[src/rtl/carry_select_adder16_pkg.sv]
// Shared constants and helpers for the registered carry-select adder.
package carry_select_adder16_pkg;

    // Default operand width and carry-select block width
    localparam int CSA_WIDTH = 16;
    localparam int CSA_BLOCK = 4;

    // Signed overflow: both operands share a sign that the sum does not carry
    function automatic logic ovf_f(input logic a_msb, input logic b_msb, input logic s_msb);
        return (a_msb == b_msb) && (s_msb != a_msb);
    endfunction

endpackage

[src/rtl/carry_select_adder16_ripple_adder4.sv]
// Ripple-carry adder block built from full adders; one carry-select building block.
module ripple_adder4 #(
    parameter int BITS = 4
) (
    input  logic [BITS-1:0] i_a,
    input  logic [BITS-1:0] i_b,
    input  logic            i_ci,
    output logic [BITS-1:0] o_s,
    output logic            o_co
);

    logic [BITS:0] w_c;

    assign w_c[0] = i_ci;

    // Each stage is a textbook full adder; carries ripple LSB to MSB
    for (genvar i = 0; i < BITS; i++) begin : g_fa
        assign o_s[i]   = i_a[i] ^ i_b[i] ^ w_c[i];
        assign w_c[i+1] = (i_a[i] & i_b[i]) | (w_c[i] & (i_a[i] ^ i_b[i]));
    end

    assign o_co = w_c[BITS];

endmodule

[src/rtl/carry_select_adder16.sv]
// Registered carry-select adder: {cout,sum} = a + b + cin, plus signed overflow.
// Block 0 ripples from cin; every upper block precomputes both carry-in cases
// and the carry of the block below picks one, so the critical path is one
// block ripple plus a chain of 2:1 muxes.
module carry_select_adder16
    import carry_select_adder16_pkg::*;
#(
    parameter int WIDTH = CSA_WIDTH,
    parameter int BLOCK = CSA_BLOCK
) (
    input  logic             clk,
    input  logic             rst_n,
    input  logic             in_valid,
    input  logic [WIDTH-1:0] a,
    input  logic [WIDTH-1:0] b,
    input  logic             cin,
    output logic [WIDTH-1:0] sum,
    output logic             cout,
    output logic             ovf,
    output logic             out_valid
);

    localparam int NBLK = WIDTH / BLOCK;

    // w_carry[k] is the selected carry into block k; w_carry[NBLK] is the MSB carry-out
    logic [NBLK:0]    w_carry;
    logic [WIDTH-1:0] w_sum;
    logic             w_ovf;

    logic [WIDTH-1:0] r_sum;
    logic             r_cout;
    logic             r_ovf;
    logic             r_valid;

    assign w_carry[0] = cin;

    for (genvar k = 0; k < NBLK; k++) begin : g_blk
        if (k == 0) begin : g_first
            // Lowest block has a real carry-in, so a single ripple adder suffices
            ripple_adder4 #(.BITS(BLOCK)) u_rca (
                .i_a  (a[BLOCK-1:0]),
                .i_b  (b[BLOCK-1:0]),
                .i_ci (w_carry[0]),
                .o_s  (w_sum[BLOCK-1:0]),
                .o_co (w_carry[1])
            );
        end else begin : g_sel
            logic [BLOCK-1:0] w_s0;
            logic [BLOCK-1:0] w_s1;
            logic             w_c0;
            logic             w_c1;

            // Speculative sum assuming no carry into this block
            ripple_adder4 #(.BITS(BLOCK)) u_rca0 (
                .i_a  (a[k*BLOCK +: BLOCK]),
                .i_b  (b[k*BLOCK +: BLOCK]),
                .i_ci (1'b0),
                .o_s  (w_s0),
                .o_co (w_c0)
            );

            // Speculative sum assuming a carry into this block
            ripple_adder4 #(.BITS(BLOCK)) u_rca1 (
                .i_a  (a[k*BLOCK +: BLOCK]),
                .i_b  (b[k*BLOCK +: BLOCK]),
                .i_ci (1'b1),
                .o_s  (w_s1),
                .o_co (w_c1)
            );

            // Carry from the block below selects the matching speculative result
            assign w_sum[k*BLOCK +: BLOCK] = w_carry[k] ? w_s1 : w_s0;
            assign w_carry[k+1]            = w_carry[k] ? w_c1 : w_c0;
        end
    end

    assign w_ovf = ovf_f(a[WIDTH-1], b[WIDTH-1], w_sum[WIDTH-1]);

    // Result register: load on in_valid, hold otherwise; valid tracks in_valid
    always_ff @(posedge clk or negedge rst_n) begin
        if (!rst_n) begin
            r_sum   <= {WIDTH{1'b0}};
            r_cout  <= 1'b0;
            r_ovf   <= 1'b0;
            r_valid <= 1'b0;
        end else begin
            r_valid <= in_valid;
            if (in_valid) begin
                r_sum  <= w_sum;
                r_cout <= w_carry[NBLK];
                r_ovf  <= w_ovf;
            end else begin
                r_sum  <= r_sum;
                r_cout <= r_cout;
                r_ovf  <= r_ovf;
            end
        end
    end

    assign sum       = r_sum;
    assign cout      = r_cout;
    assign ovf       = r_ovf;
    assign out_valid = r_valid;

endmodule

[config.mk]
export PLATFORM = asap7
export DESIGN_NAME = carry_select_adder16
export DESIGN_NICKNAME = d
export VERILOG_FILES = /design/src/rtl/carry_select_adder16_pkg.sv /design/src/rtl/carry_select_adder16_ripple_adder4.sv /design/src/rtl/carry_select_adder16.sv
export SDC_FILE = /design/constraint.sdc
export NUM_CORES = 1
export LEC_CHECK = 0
export ABC_AREA = 0
export BUFFER_PORTS_ARGS = -buffer_cell BUFx3_ASAP7_75t_R
export CAP_MARGIN = 30
export CORE_UTILIZATION = 46
export CORNER = BC
export CTS_BUF_LIST = BUFx2_ASAP7_75t_R BUFx4_ASAP7_75t_R BUFx8_ASAP7_75t_R
export DETAILED_ROUTE_END_ITERATION = 12
export HOLD_SLACK_MARGIN = 3.0
export PLACE_DENSITY = 0.8
export SYNTH_ARGS = -nofsm -noshare
export SYNTH_HDL_FRONTEND = slang
export SYNTH_SLANG_ARGS = --single-unit
[constraint.sdc]
# times in ps, capacitances in fF
create_clock -name clk -period 450 [get_ports clk]
set_input_delay 22.5 -clock clk [delete_from_list [all_inputs] [get_ports clk]]
set_output_delay 22.5 -clock clk [all_outputs]
set_load 1 [all_outputs]
==> flow_results.org, run 1 <==
** Clocking
- TritonCTS built the clock tree.
- The tree is rooted in a BUFx2_ASAP7_75t_R.
- CTS H-tree depth :: 1
- In this run the deepest clock path goes through 2 buffers.
- At the later pin of the worst-skew pair, clock insertion delay measures 33 ps.
- Clock slew at the register clock pins of the worst setup and hold paths :: 25 ps
- Sink count of the clock tree :: 19
- Cts bufs inserted :: 3

** Timing
- The final max-slew violation count came to 0.
- Setup WS post-layout :: -47.62 ps
- The clock arrives with 0 ps of skew.
- Relative slew margins :: between 70% and 80%
- Final number of hold-violating endpoints :: 0
- Dividing the final minimum period by the clock period gives 110.6%.
- Setup violations remaining at the end of the flow were counted as 4.
- At the pin with the least slew margin, the transition time is 76.78 ps.
- Crit path time final :: 497.6 ps
- Setup repair after global routing could not meet its margin everywhere.
- Fmax :: 2010 MHz

** Detailed routing
- After the first detailed-routing iteration, the DRC count stood at 21.
- Wires add up to 317 um.
- For this run, design rule violations remaining after detail routing come to 0.
- Detail-routed via count per cell :: about 5.0
- Via total after detailed routing :: between 1000 and 1500
- Dividing the detail-routed wire length by the instance count gives about 1.3 um.
- Detailed Routing Iterations Pass 1 :: 2
- Number of nets still failing antenna checks after routing :: 0

** Global routing
- GR Util M3 :: between 10% and 20%
- Global routing used ~6.4% of the available tracks across all layers.
- M2 demand-to-capacity share in global routing :: about an eighth
- M4 Track Usage GR :: 3.461%
- The first global-routing pass estimated around 540 um of wire.
- Vias in the first global route :: 1287
- Entering global routing, the biggest net connects 32 pins.
- After global routing, the most crowded layer is M2.
- For this run the aggregate overflow at the end of global routing stands at 0.

** Cells and area
- Excluding fillers, the count of instances in the completed layout stands at about 240.
- Multi-input logic area :: 7.742 um^2
- At the end of the flow, the number of nets in the layout was 244.
- Filler Cell Count :: 225
- Sequential standard cell area :: just over 7 um^2
- Antenna cell count :: 0
- Fraction of final layout cells with drive strength greater than 1 :: about 45%
- Compared with the post-synthesis result, the final layout area differs by 41.70%.

** Setup path
- The number of cells on the worst reg-to-reg path is 2.
- CP max stage delay :: about 36 ps
- Together, buffers and inverters on the worst path number 13.
- Cell occurring most often along the worst timing path :: FAx1_ASAP7_75t_R
- In this run the number of cells on the critical path is 31.
- STA classifies the critical path endpoint as a flip-flop.
- Setup Crit Path Kind :: input pin to flip-flop
- In this design, the largest share of critical-path delay is due to adder cells.
- At the worst endpoint, the arrival time is 519 ps.
- Highest fanout seen on the critical path :: 2
- Among all stages on the critical path, the largest delay is contributed by FAx1_ASAP7_75t_R.
- The worst setup path is launched from an input pin.
- Required time of the worst setup path :: between 400 and 500 ps
- Worst reg2reg path startpoint :: sum[8]$_DFFE_PN0P_
- The setup check on the worst reg-to-reg path leaves a slack of 362 ps.
- The worst register-to-register path ends at sum[8]$_DFFE_PN0P_.

** Pwr
- VDD sags by at most 1.963 mV.
- Dividing total power by cell area gives a power density of between 7000 and 8000 nW/um^2.
- Leakage power :: approximately 0.013 uW
- Total power for the finished layout comes to 190.9 uW.

** Floorplanning
- The die is 8.084 um tall.
- The die covers about 65 um^2.
- The initialized floorplan defines 22 standard-cell rows.
- Initial core utilization :: a little under half
- Measured along the x axis, the die boundary spans 8.084 um.
- The core region is 35.93 um^2.
- Ports :: 55

** Yosys
- Avg Inst Size Synth :: 0.1481 um^2
- Post-synth cell types :: 15
- Cell count after synthesis :: 115
- After synthesis, flip-flops and latches occupy 42.29% of the total area.
- For this run, the number of Yosys warnings is 1.
- In this run the cell area of the synthesized design comes to about 17 um^2.
- Number of synthesized register bits :: 19

** Hold path
- Hold_sp :: in_valid
- Cells on Worst Hold Path :: 1
- Sink of the worst hold path :: out_valid$_DFF_PN0_
- Path category of the worst min-delay check :: input pin to flip-flop

** Status
- Run status :: finished with violations
- Violated checks :: setup timing

** Place
- Placer congestion estimate :: 0.5134
- Estimated wirelength of the detail-placed design :: 263.2 um
- Timing analysis after detailed placement gives a worst setup slack of -86.92 ps.
- Once placement completed, the tool counted placed cells totaling 230.
- Port Buffer Count :: 54

** Job
- Max Cap Viol :: 0
==> worst reg2reg max path, stage by stage (launching register included) <==
cell and delay [ps]:
DFFASRHQNx1_ASAP7_75t_R 48, NAND2x1_ASAP7_75t_R 13, OA21x2_ASAP7_75t_R 17
==> layer usage <==
layer  vias up  wire length [um]  share of wire (%)
M3          73               149                 47
M7           -                 0                  0
M5           0                23                7.3
M1         435                 -                  -
M6           0                 0                  0
M4          25                35                 11
M2         654               108                 34
==> cell usage after synthesis <==
cell type	instances	area, um^2
AND2x2_ASAP7_75t_R	1	0.08748
AO221x1_ASAP7_75t_R	1	0.1458
BUFx12f_ASAP7_75t_R	2	0.5249
BUFx3_ASAP7_75t_R	1	0.08748
DFFASRHQNx1_ASAP7_75t_R	19	7.203
FAx1_ASAP7_75t_R	13	2.654
INVx1_ASAP7_75t_R	31	1.356
INVx3_ASAP7_75t_R	1	0.07290
MAJx2_ASAP7_75t_R	3	0.3937
NAND2x1_ASAP7_75t_R	17	1.487
NOR2x1_ASAP7_75t_R	1	0.08748
OA21x2_ASAP7_75t_R	18	1.837
TIEHIx1_ASAP7_75t_R	1	0.04374
XNOR2x1_ASAP7_75t_R	5	0.8748
XOR2x1_ASAP7_75t_R	1	0.1750
==> layout make-up <==
cell class | instances | share of cell area [%]
multi-input cells | 60 | 32.08
clock buffers | 3 | 0.9063
tie cells | 19 | 3.444
flip-flops and latches | 19 | 29.85
well taps | 44 | 5.317
repair buffers | 60 | 22.24
inverters | 32 | 5.921
clock inverters | 1 | 0.2417
==> logic make-up (layout without fill, tap and decap cells) <==
logic type / count (synthesis) / count (layout) / share of synthesized area (%)
fa+ha+maj: 16 / 16 / 17.89
flops: 19 / 19 / 42.29
other cells: 1 / 19 / 0.2568
compound gates: 19 / 19 / 11.64
buf+inv: 35 / 96 / 11.99
xor+xnor: 6 / 6 / 6.164
simple gates: 19 / 19 / 9.760
==> sequential cells by signal, indices dropped and copies added, names as in the netlist <==
signal and count:
sum 16, ovf 1, cout 1, out_valid 1
==> worst max path at each step <==
stage / from / endpoint / slack (ps)
2_1_floorplan: b[0] / sum[15]$_DFFE_PN0P_ / -59
3_3_place_gp: b[0] / sum[15]$_DFFE_PN0P_ / -80
3_5_place_dp: b[0] / sum[15]$_DFFE_PN0P_ / -87
4_1_cts: b[0] / sum[15]$_DFFE_PN0P_ / -50
5_1_grt: b[0] / sum[15]$_DFFE_PN0P_ / -74
6_report: b[0] / sum[15]$_DFFE_PN0P_ / -48
==> timing repair <==
item / in CTS / in global routing
endpoints found under the hold margin: 19 / 0
setup buffers: 1 / 1
hold buffers: 2 / 0
setup endpoints to repair: 4 / 5
resized for setup: 5 / 0
pin swaps: 2 / 2
==> cells in the final DEF (no fill, tap or decap), types with 2 or more instances in the layout <==
master	instances
BUFx2_ASAP7_75t_R	5
BUFx3_ASAP7_75t_R	55
BUFx6f_ASAP7_75t_R	2
DFFASRHQNx1_ASAP7_75t_R	19
FAx1_ASAP7_75t_R	13
INVx1_ASAP7_75t_R	31
MAJx2_ASAP7_75t_R	3
NAND2x1_ASAP7_75t_R	17
OA21x2_ASAP7_75t_R	18
TIEHIx1_ASAP7_75t_R	19
XNOR2x1_ASAP7_75t_R	5
==> power by group <==
| group | switching [uW] | leakage, uW | internal, uW |
|---|---|---|---|
| registers | 4.02 | 0.00231 | 70.2 |
| clock network | 20.1 | 0.000163 | 9.83 |
| logic | 37.7 | 0.0105 | 49.0 |
==> metrics by stage <==
step / utilization (%) / instance area [um^2] / hold WS, ps / TNS, ps
floorplan: - / 17.82 / 5.597 / -146.1
global placement: 65.10 / 23.39 / 26.20 / -242.3
detailed placement: 65.10 / 23.39 / 25.96 / -276.0
CTS: 66.92 / 24.04 / 4.832 / -106.1
global route: 67.17 / 24.13 / 4.791 / -213.4
finish: 67.17 / 24.13 / 6.821 / -97.50
Note: power is estimated with default switching activity, not from simulation.
==> run 2: changes to the inputs <==
CORE_ASPECT_RATIO = 0.9   (was not set)
==> run 2 against run 1 <==
The run still ends with setup timing unresolved. Critical path depth did not move. First-iteration DRC count fell by 81%. Combinational power barely moved. Register-to-register slack barely moved. Sequential power barely moved. Die area barely moved. Final cell count fell by 0.84%. Core utilization fell by 0.54 points. Clock power barely moved.
==> flow_results.org, run 2 (synthesis gave the netlist of run 1 again) <==
** Timing
- Setup WS post-layout :: -44.56 ps
- Final number of hold-violating endpoints :: 0
- For this run, the top clock speed supported by timing is 2022 MHz.
- The worst pin sits at a relative slew slack of roughly three quarters.
- Between clock sinks in the finished design, the worst skew comes to 0 ps.
- On the final layout, the worst hold slack is about 6.3 ps.
- Setup violations remaining at the end of the flow were counted as 4.
- Worst slew pin tran :: slightly below 80 ps
- Final Cycle Share :: 109.9%
- Max-slew violation count :: 0
- Setup repair after global routing missed its margin :: yes
- Crit path time final :: 494.6 ps

** Place
- Setup Slack @ Placement :: -85.60 ps
- Input and output buffers added on the ports amount to 54.
- The congestion estimate from routability-driven global placement came to around 0.52.
- The number of placed instances, taps included, is 228.
- Estimated wirelength of the detail-placed design :: roughly 260 um

** Clocking
- The longest clock path from root to sink contains 2 buffers.
- TritonCTS built the clock tree.
- Clock slew at the register clock pins of the worst setup and hold paths :: 25 ps
- Clock latency of the later-clocked register in the worst-skew pair :: 34 ps
- Clock tree synthesis found a total of 19 sinks.
- Cts bufs inserted :: 3
- CTS built an H-tree with a depth of 1.
- Buffer type at the clock tree root :: BUFx2_ASAP7_75t_R

** Cells and area
- Leaving out fill and tap cells, the most frequent cell in the layout is BUFx3_ASAP7_75t_R.
- Counting the fill cells in the layout gives roughly 240.
- Max reg flops :: 16
- Commonest non-fill, non-tap cells in the layout :: BUFx3_ASAP7_75t_R (55), INVx1_ASAP7_75t_R (31), DFFASRHQNx1_ASAP7_75t_R (19), TIEHIx1_ASAP7_75t_R (19), OA21x2_ASAP7_75t_R (18)
- Antenna cell count :: 0
- Once layout is complete, the cells apart from fillers number 236.
- After the last flow step, the layout net total stands at ~240.
- Relative to the synthesized area, the layout overhead comes to 41.36%.
- Fraction of final layout cells with drive strength greater than 1 :: 44.85%

** Hold path
- The min-delay analysis places its worst path in the category input pin to flip-flop.
- Counting instances, the worst hold path has a depth of 1.

** Floorplanning
- 55 I/O pins were placed.
- Core outline area :: 36.13 um^2
- Die Outline Area :: 65.39 um^2
- Row generation in the floorplan step produced 21 rows.
- Horizontal die dimension :: 8.413 um
- The initial utilization of the core area, before any placement, comes to 47.13%.
- The die is 7.772 um tall.

** Global routing
- The first global-routing pass estimated around 520 um of wire.
- Summed over all layers, the global routing overflow is 0.
- Pin count of the biggest net entering global routing :: 32
- The number of global-route vias before repair came to 1257.
- All-Layer GR Usage :: 6.272%

** Detailed routing
- The detailed router finished its first iteration with 4 violations.
- Using the TritonRoute via totals, the vias-per-cell ratio works out to 4.932.
- Detailed Routing Iterations Pass 1 :: 3
- The routed layout has 1164 vias.
- Number of design rule violations left after detail routing :: 0
- Routed len/inst :: 1.288 um
- After detailed routing, the total wire length is roughly 300 um.
- Number of nets still failing antenna checks after routing :: 0

** Setup path
- Setup Crit Path Kind :: input pin to flip-flop
- Slowest stage cell, crit path :: FAx1_ASAP7_75t_R
- Arrival time of data at the critical path endpoint :: slightly above 500 ps
- The critical path contains buffers and inverters numbering 13 combined.
- The cell that appears most often on the critical path is FAx1_ASAP7_75t_R.
- In this design, the stage delay of the slowest critical-path cell is roughly 35 ps.
- Top delay family on crit path :: adder cells
- For the worst setup path, the data required time is approximately 470 ps.
- The critical path crosses 31 cells after its start point.
- Highest fanout seen on the critical path :: 2
- FF-to-FF path depth :: 2
- Worst setup SP type :: input pin
- The worst setup path is captured at a flip-flop.

** Pwr
- Int Power :: 129.0 uW
- Part of the total power dissipated in sequential elements :: 38.9%
- In this run switching power makes up 32.39% of total power.
- Combinational fraction of design power :: 45.3%
- Sw Pwr :: about 62 uW
- Largest vdd supply drop :: roughly 2.0 mV
- Power share of the clock group :: 15.7%
- In this run the power density over the cells is about 7900 nW/um^2.
- The design draws 190.8 uW.
- Leakage power :: 0.01301 uW

** Job
- Max Cap Viol :: 0

** Status
- Violated checks :: setup timing
- The flow ran to the end, but the final reports show violations.
==> run 2: power groups by stage <==
| stage | clock network, uW | registers (uW) | logic [uW] |
|---|---|---|---|
| 6_report | 30.0 | 74.3 | 86.5 |
| 5_1_grt | 32.4 | 74.8 | 90.7 |
| 4_1_cts | 30.7 | 74.4 | 86.9 |
| 3_5_place_dp | 0 | 76.1 | 85.1 |
| 3_3_place_gp | 0 | 76.0 | 84.2 |
| 2_1_floorplan | 0 | 75.6 | 51.5 |
==> run 2: final timing paths <==
path                                           from                  end  slack, ps
worst max-delay path                           b[0]  sum[15]$_DFFE_PN0P_        -45
worst min-delay path                       in_valid  out_valid$_DFF_PN0_          6
worst max register to register   sum[8]$_DFFE_PN0P_   sum[8]$_DFFE_PN0P_        363
worst min register to register  sum[12]$_DFFE_PN0P_  sum[12]$_DFFE_PN0P_         49
max in group asynchronous                     rst_n  sum[10]$_DFFE_PN0P_        421
min in group asynchronous                     rst_n  sum[15]$_DFFE_PN0P_         16
==> run 2: metal layers <==
| metal | vias up | routed length (um) | track usage, % |
|---|---|---|---|
| M7 | - | 0 | 0 |
| M3 | 82 | 139 | 12.04 |
| M1 | 435 | - | - |
| M4 | 24 | 47 | 4.159 |
| M6 | 0 | 0 | 0 |
| M2 | 623 | 95 | 12.13 |
| M5 | 0 | 22 | 2.797 |
==> run 2: area by class of cell <==
cell class | instances | area [um^2] | area share, %
clock buffer | 3 | 0.2187 | 0.9085
clock inverter | 1 | 0.05832 | 0.2423
inverter | 32 | 1.429 | 5.936
multi-input combinational | 60 | 7.742 | 32.16
sequential | 19 | 7.203 | 29.92
tap | 42 | 1.225 | 5.088
tie | 19 | 0.8311 | 3.452
timing repair buffer | 60 | 5.365 | 22.29
==> run 2: timing repair <==
| item | 4_1_cts | 5_1_grt |
|---|---|---|
| endpoints found under the setup margin | 4 | 5 |
| setup buffers | 1 | 1 |
| hold buffers | 2 | 0 |
| resized for setup | 5 | 0 |
| pin swaps | 2 | 1 |
| endpoints found under the hold margin | 19 | 0 |
==> run 2: metrics by stage <==
| stage | cell area [um^2] | setup TNS (ps) | utilization [%] |
|---|---|---|---|
| floorplan | 17.82 | -146.1 | - |
| detailed placement | 23.33 | -274.3 | 64.57 |
| global placement | 23.33 | -244.3 | 64.57 |
| global route | 24.07 | -223.2 | 66.63 |
| CTS | 23.98 | -102.1 | 66.38 |
| finish | 24.07 | -89.59 | 66.63 |
==> run 3: changes to the inputs <==
CORE_UTILIZATION = 45   (was 46)
PLACE_DENSITY = 0.78   (was 0.8)
SLEW_MARGIN = 20   (was not set)
==> run 3 against run 2 <==
Critical path depth is the same. Clock power rose by 5%. Largest cell class unchanged. The flow still finishes with violations (setup timing). Fmax is 1.0% higher.
==> flow_results.org, run 3 (synthesis gave the netlist of run 1 again) <==
** Global routing
- First-pass GRT wire length :: roughly 530 um
- Global routing used 6.277% of the available tracks across all layers.
- Global routing finished with a remaining overflow of 0.
- Entering global routing, the biggest net connects 32 pins.
- The number of global-route vias before repair came to 1258.

** Clocking
- TritonCTS built the clock tree.
- CTS built an H-tree with a depth of 1.
- After clock tree synthesis, the clock-pin slew on the worst setup and hold paths is 25 ps.
- Buffers inserted during clock tree synthesis total 3.
- In this run the post-CTS setup repair buffer count came out at 0.
- Clock latency of the later-clocked register in the worst-skew pair :: 33 ps
- Maximum clock path buffer count :: 2
- Buffer type at the clock tree root :: BUFx2_ASAP7_75t_R
- Sink count of the clock tree :: 19

** Detailed routing
- Via total after detailed routing :: 1138
- Routed len/inst :: ~1.3 um
- Number of design rule violations left after detail routing :: 0
- Once detail routing completed, the nets flagged for antenna violations numbered 0.
- Detailed Routing Iterations Pass 1 :: 2
- Detail-routed via count per cell :: between 4 and 5
- Final Routed Wirelength :: between 300 and 400 um
- DRC marker count from the first detailed-route iteration :: 21

** Floorplanning
- After floorplanning, the core was sized to cover 36.44 um^2.
- Horizontal die dimension :: roughly 8.5 um
- Initial core utilization :: 46.74%
- Die Outline Area :: 66.48 um^2
- Standard-cell row count :: 21
- For this design the top-level I/O count stands at 55.
- In this run the vertical extent of the chip is roughly 7.8 um.

** Place
- Area after DPL :: 23.42 um^2
- In this run the tool buffered the top-level ports with 54 buffer cells.
- The congestion estimate from routability-driven global placement came to 0.5296.
- Setup Slack @ Placement :: -81.33 ps
- Estimated wirelength of the detail-placed design :: 262.1 um

** Cells and area
- Leaving out fill and tap cells, the most frequent cell in the layout is BUFx3_ASAP7_75t_R.
- Commonest non-fill, non-tap cells in the layout :: BUFx3_ASAP7_75t_R (54), INVx1_ASAP7_75t_R (31), DFFASRHQNx1_ASAP7_75t_R (19), TIEHIx1_ASAP7_75t_R (19), OA21x2_ASAP7_75t_R (18)
- Sequential standard cell area :: 7.203 um^2
- From synthesis to final layout, the design area changed by 41.61%.
- Summing all multi-input logic gate instances after layout gives 7.742 um^2.
- Fraction of final layout cells with drive strength greater than 1 :: roughly 45%
- Final layout net count :: 243
- Antenna cell count :: 0
- The register with the most flip-flops in the layout has 16 of them.
- With fillers left out, the area of the finished cells amounts to 24.12 um^2.
- The filler cells instantiated in the layout total 214.

** Pwr
- Internal power comes to roughly 130 uW.
- The worst-case IR drop observed on VDD is 1.897 mV.
- Switching part of the total power :: 31.81%
- Total power for the finished layout comes to 192.2 uW.
- Sw Pwr :: 61.15 uW
- Leakage power :: 0.01308 uW
- Part of the total power dissipated in sequential elements :: 38.6%
- Ratio of total power to cell area :: between 7000 and 8000 nW/um^2
- Combinational fraction of design power :: between 40 and 50%
- Power share of the clock group :: 16.4%

** Timing
- Measured against its own limit, the worst slew margin works out to 75.62%.
- The smallest clock period supported by the final layout is computed as 489.6 ps.
- The count of final hold-check violations is 0.
- Setup violation total in the final timing report :: 4
- Worst setup skew after layout :: 0 ps
- Setup WS post-layout :: -39.61 ps
- At the pin with the least slew margin, the transition time is 78.01 ps.
- For the final routed database, the setup TNS stands at -62.42 ps.
- Final Cycle Share :: 108.8%
- Worst hold-check slack :: roughly 5.9 ps
- Fmax :: 2042 MHz
- Setup repair after global routing could not meet its margin everywhere.
- Max-slew violation count :: 0

** Hold path
- In this run the most critical hold path is launched from in_valid.
- The path class of the tightest hold or removal check is input pin to flip-flop.
- Along the worst hold path, the cell count comes to 1.
- Sink of the worst hold path :: out_valid$_DFF_PN0_

** Setup path
- Slowest stage cell, crit path :: FAx1_ASAP7_75t_R
- Cell occurring most often along the worst timing path :: FAx1_ASAP7_75t_R
- Setup Crit Path Kind :: input pin to flip-flop
- Critical register-to-register path endpoint :: sum[4]$_DFFE_PN0P_
- In this run the critical register-to-register path is launched from sum[4]$_DFFE_PN0P_.
- STA classifies the critical path endpoint as a flip-flop.
- Arrival time of data at the critical path endpoint :: 510 ps
- Worst setup SP type :: input pin
- FF-to-FF path depth :: 2
- STA puts the critical path data required time at 471 ps.
- CP max stage delay :: 36 ps
- Of all nets on the critical path, the largest fanout is 2.
- Setup slack of the most critical reg-to-reg path :: 363 ps

** Status
- Violated checks :: setup timing
- The run finished, with violations left.

** Job
- Max Cap Viol :: 0
## run 3: per-stage QoR
stage	std cells	utilization (%)
6_report	235	66.19
5_1_grt	235	66.19
4_1_cts	235	66.19
3_5_place_dp	229	64.27
3_3_place_gp	229	64.27
2_1_floorplan	133	-
## run 3: per-layer routing
| layer | global-route usage (%) | wire [um] |
|---|---|---|
| M2 | 13.23 | 100 |
| M3 | 12.06 | 142 |
| M4 | 3.737 | 44 |
| M5 | 2.097 | 18 |
| M6 | 0 | 0 |
| M7 | 0 | 0 |
## run 3: worst max-delay path by stage
stage / startpoint / endpoint / slack, ps / depth (start not counted)
after floorplan: b[0] / sum[15]$_DFFE_PN0P_ / -59 / 30
after global placement: b[0] / sum[15]$_DFFE_PN0P_ / -74 / 31
after detailed placement: b[0] / sum[15]$_DFFE_PN0P_ / -81 / 31
after CTS: b[0] / sum[15]$_DFFE_PN0P_ / -44 / 31
after global routing: b[0] / sum[15]$_DFFE_PN0P_ / -65 / 31
final: b[0] / sum[15]$_DFFE_PN0P_ / -40 / 31
## run 3: area by class of cell
type / count / area share (%)
Timing Repair Buffer: 59 / 22.37
Clock buffer: 4 / 1.209
Inverter: 32 / 5.925
Multi-Input combinational cell: 60 / 32.10
Tap cell: 42 / 5.079
Sequential cell: 19 / 29.87
Tie cell: 19 / 3.446
## run 3: what timing repair did
| action | in CTS | in global routing |
|---|---|---|
| gates resized for setup | 6 | 0 |
| hold buffers | 2 | 0 |
| endpoints found under the setup margin | 4 | 4 |
| pin swaps | 1 | 3 |
| endpoints found under the hold margin | 19 | 0 |
## run 3: power groups by stage
stage	Clock, uW	Combinational, uW	Sequential, uW
after floorplan	0	51.5	75.6
after global placement	0	84.7	76.0
after detailed placement	0	85.7	76.1
after CTS	32.2	87.3	74.4
after global routing	33.5	90.8	74.8
final	31.6	86.3	74.3
## run 3: worst max-delay path: cells and delay by family
kind            cells  cell delay [ps]
buf+inv            13              154
compound gates      1               18
fa+ha+maj          16              302
simple gates        1               11
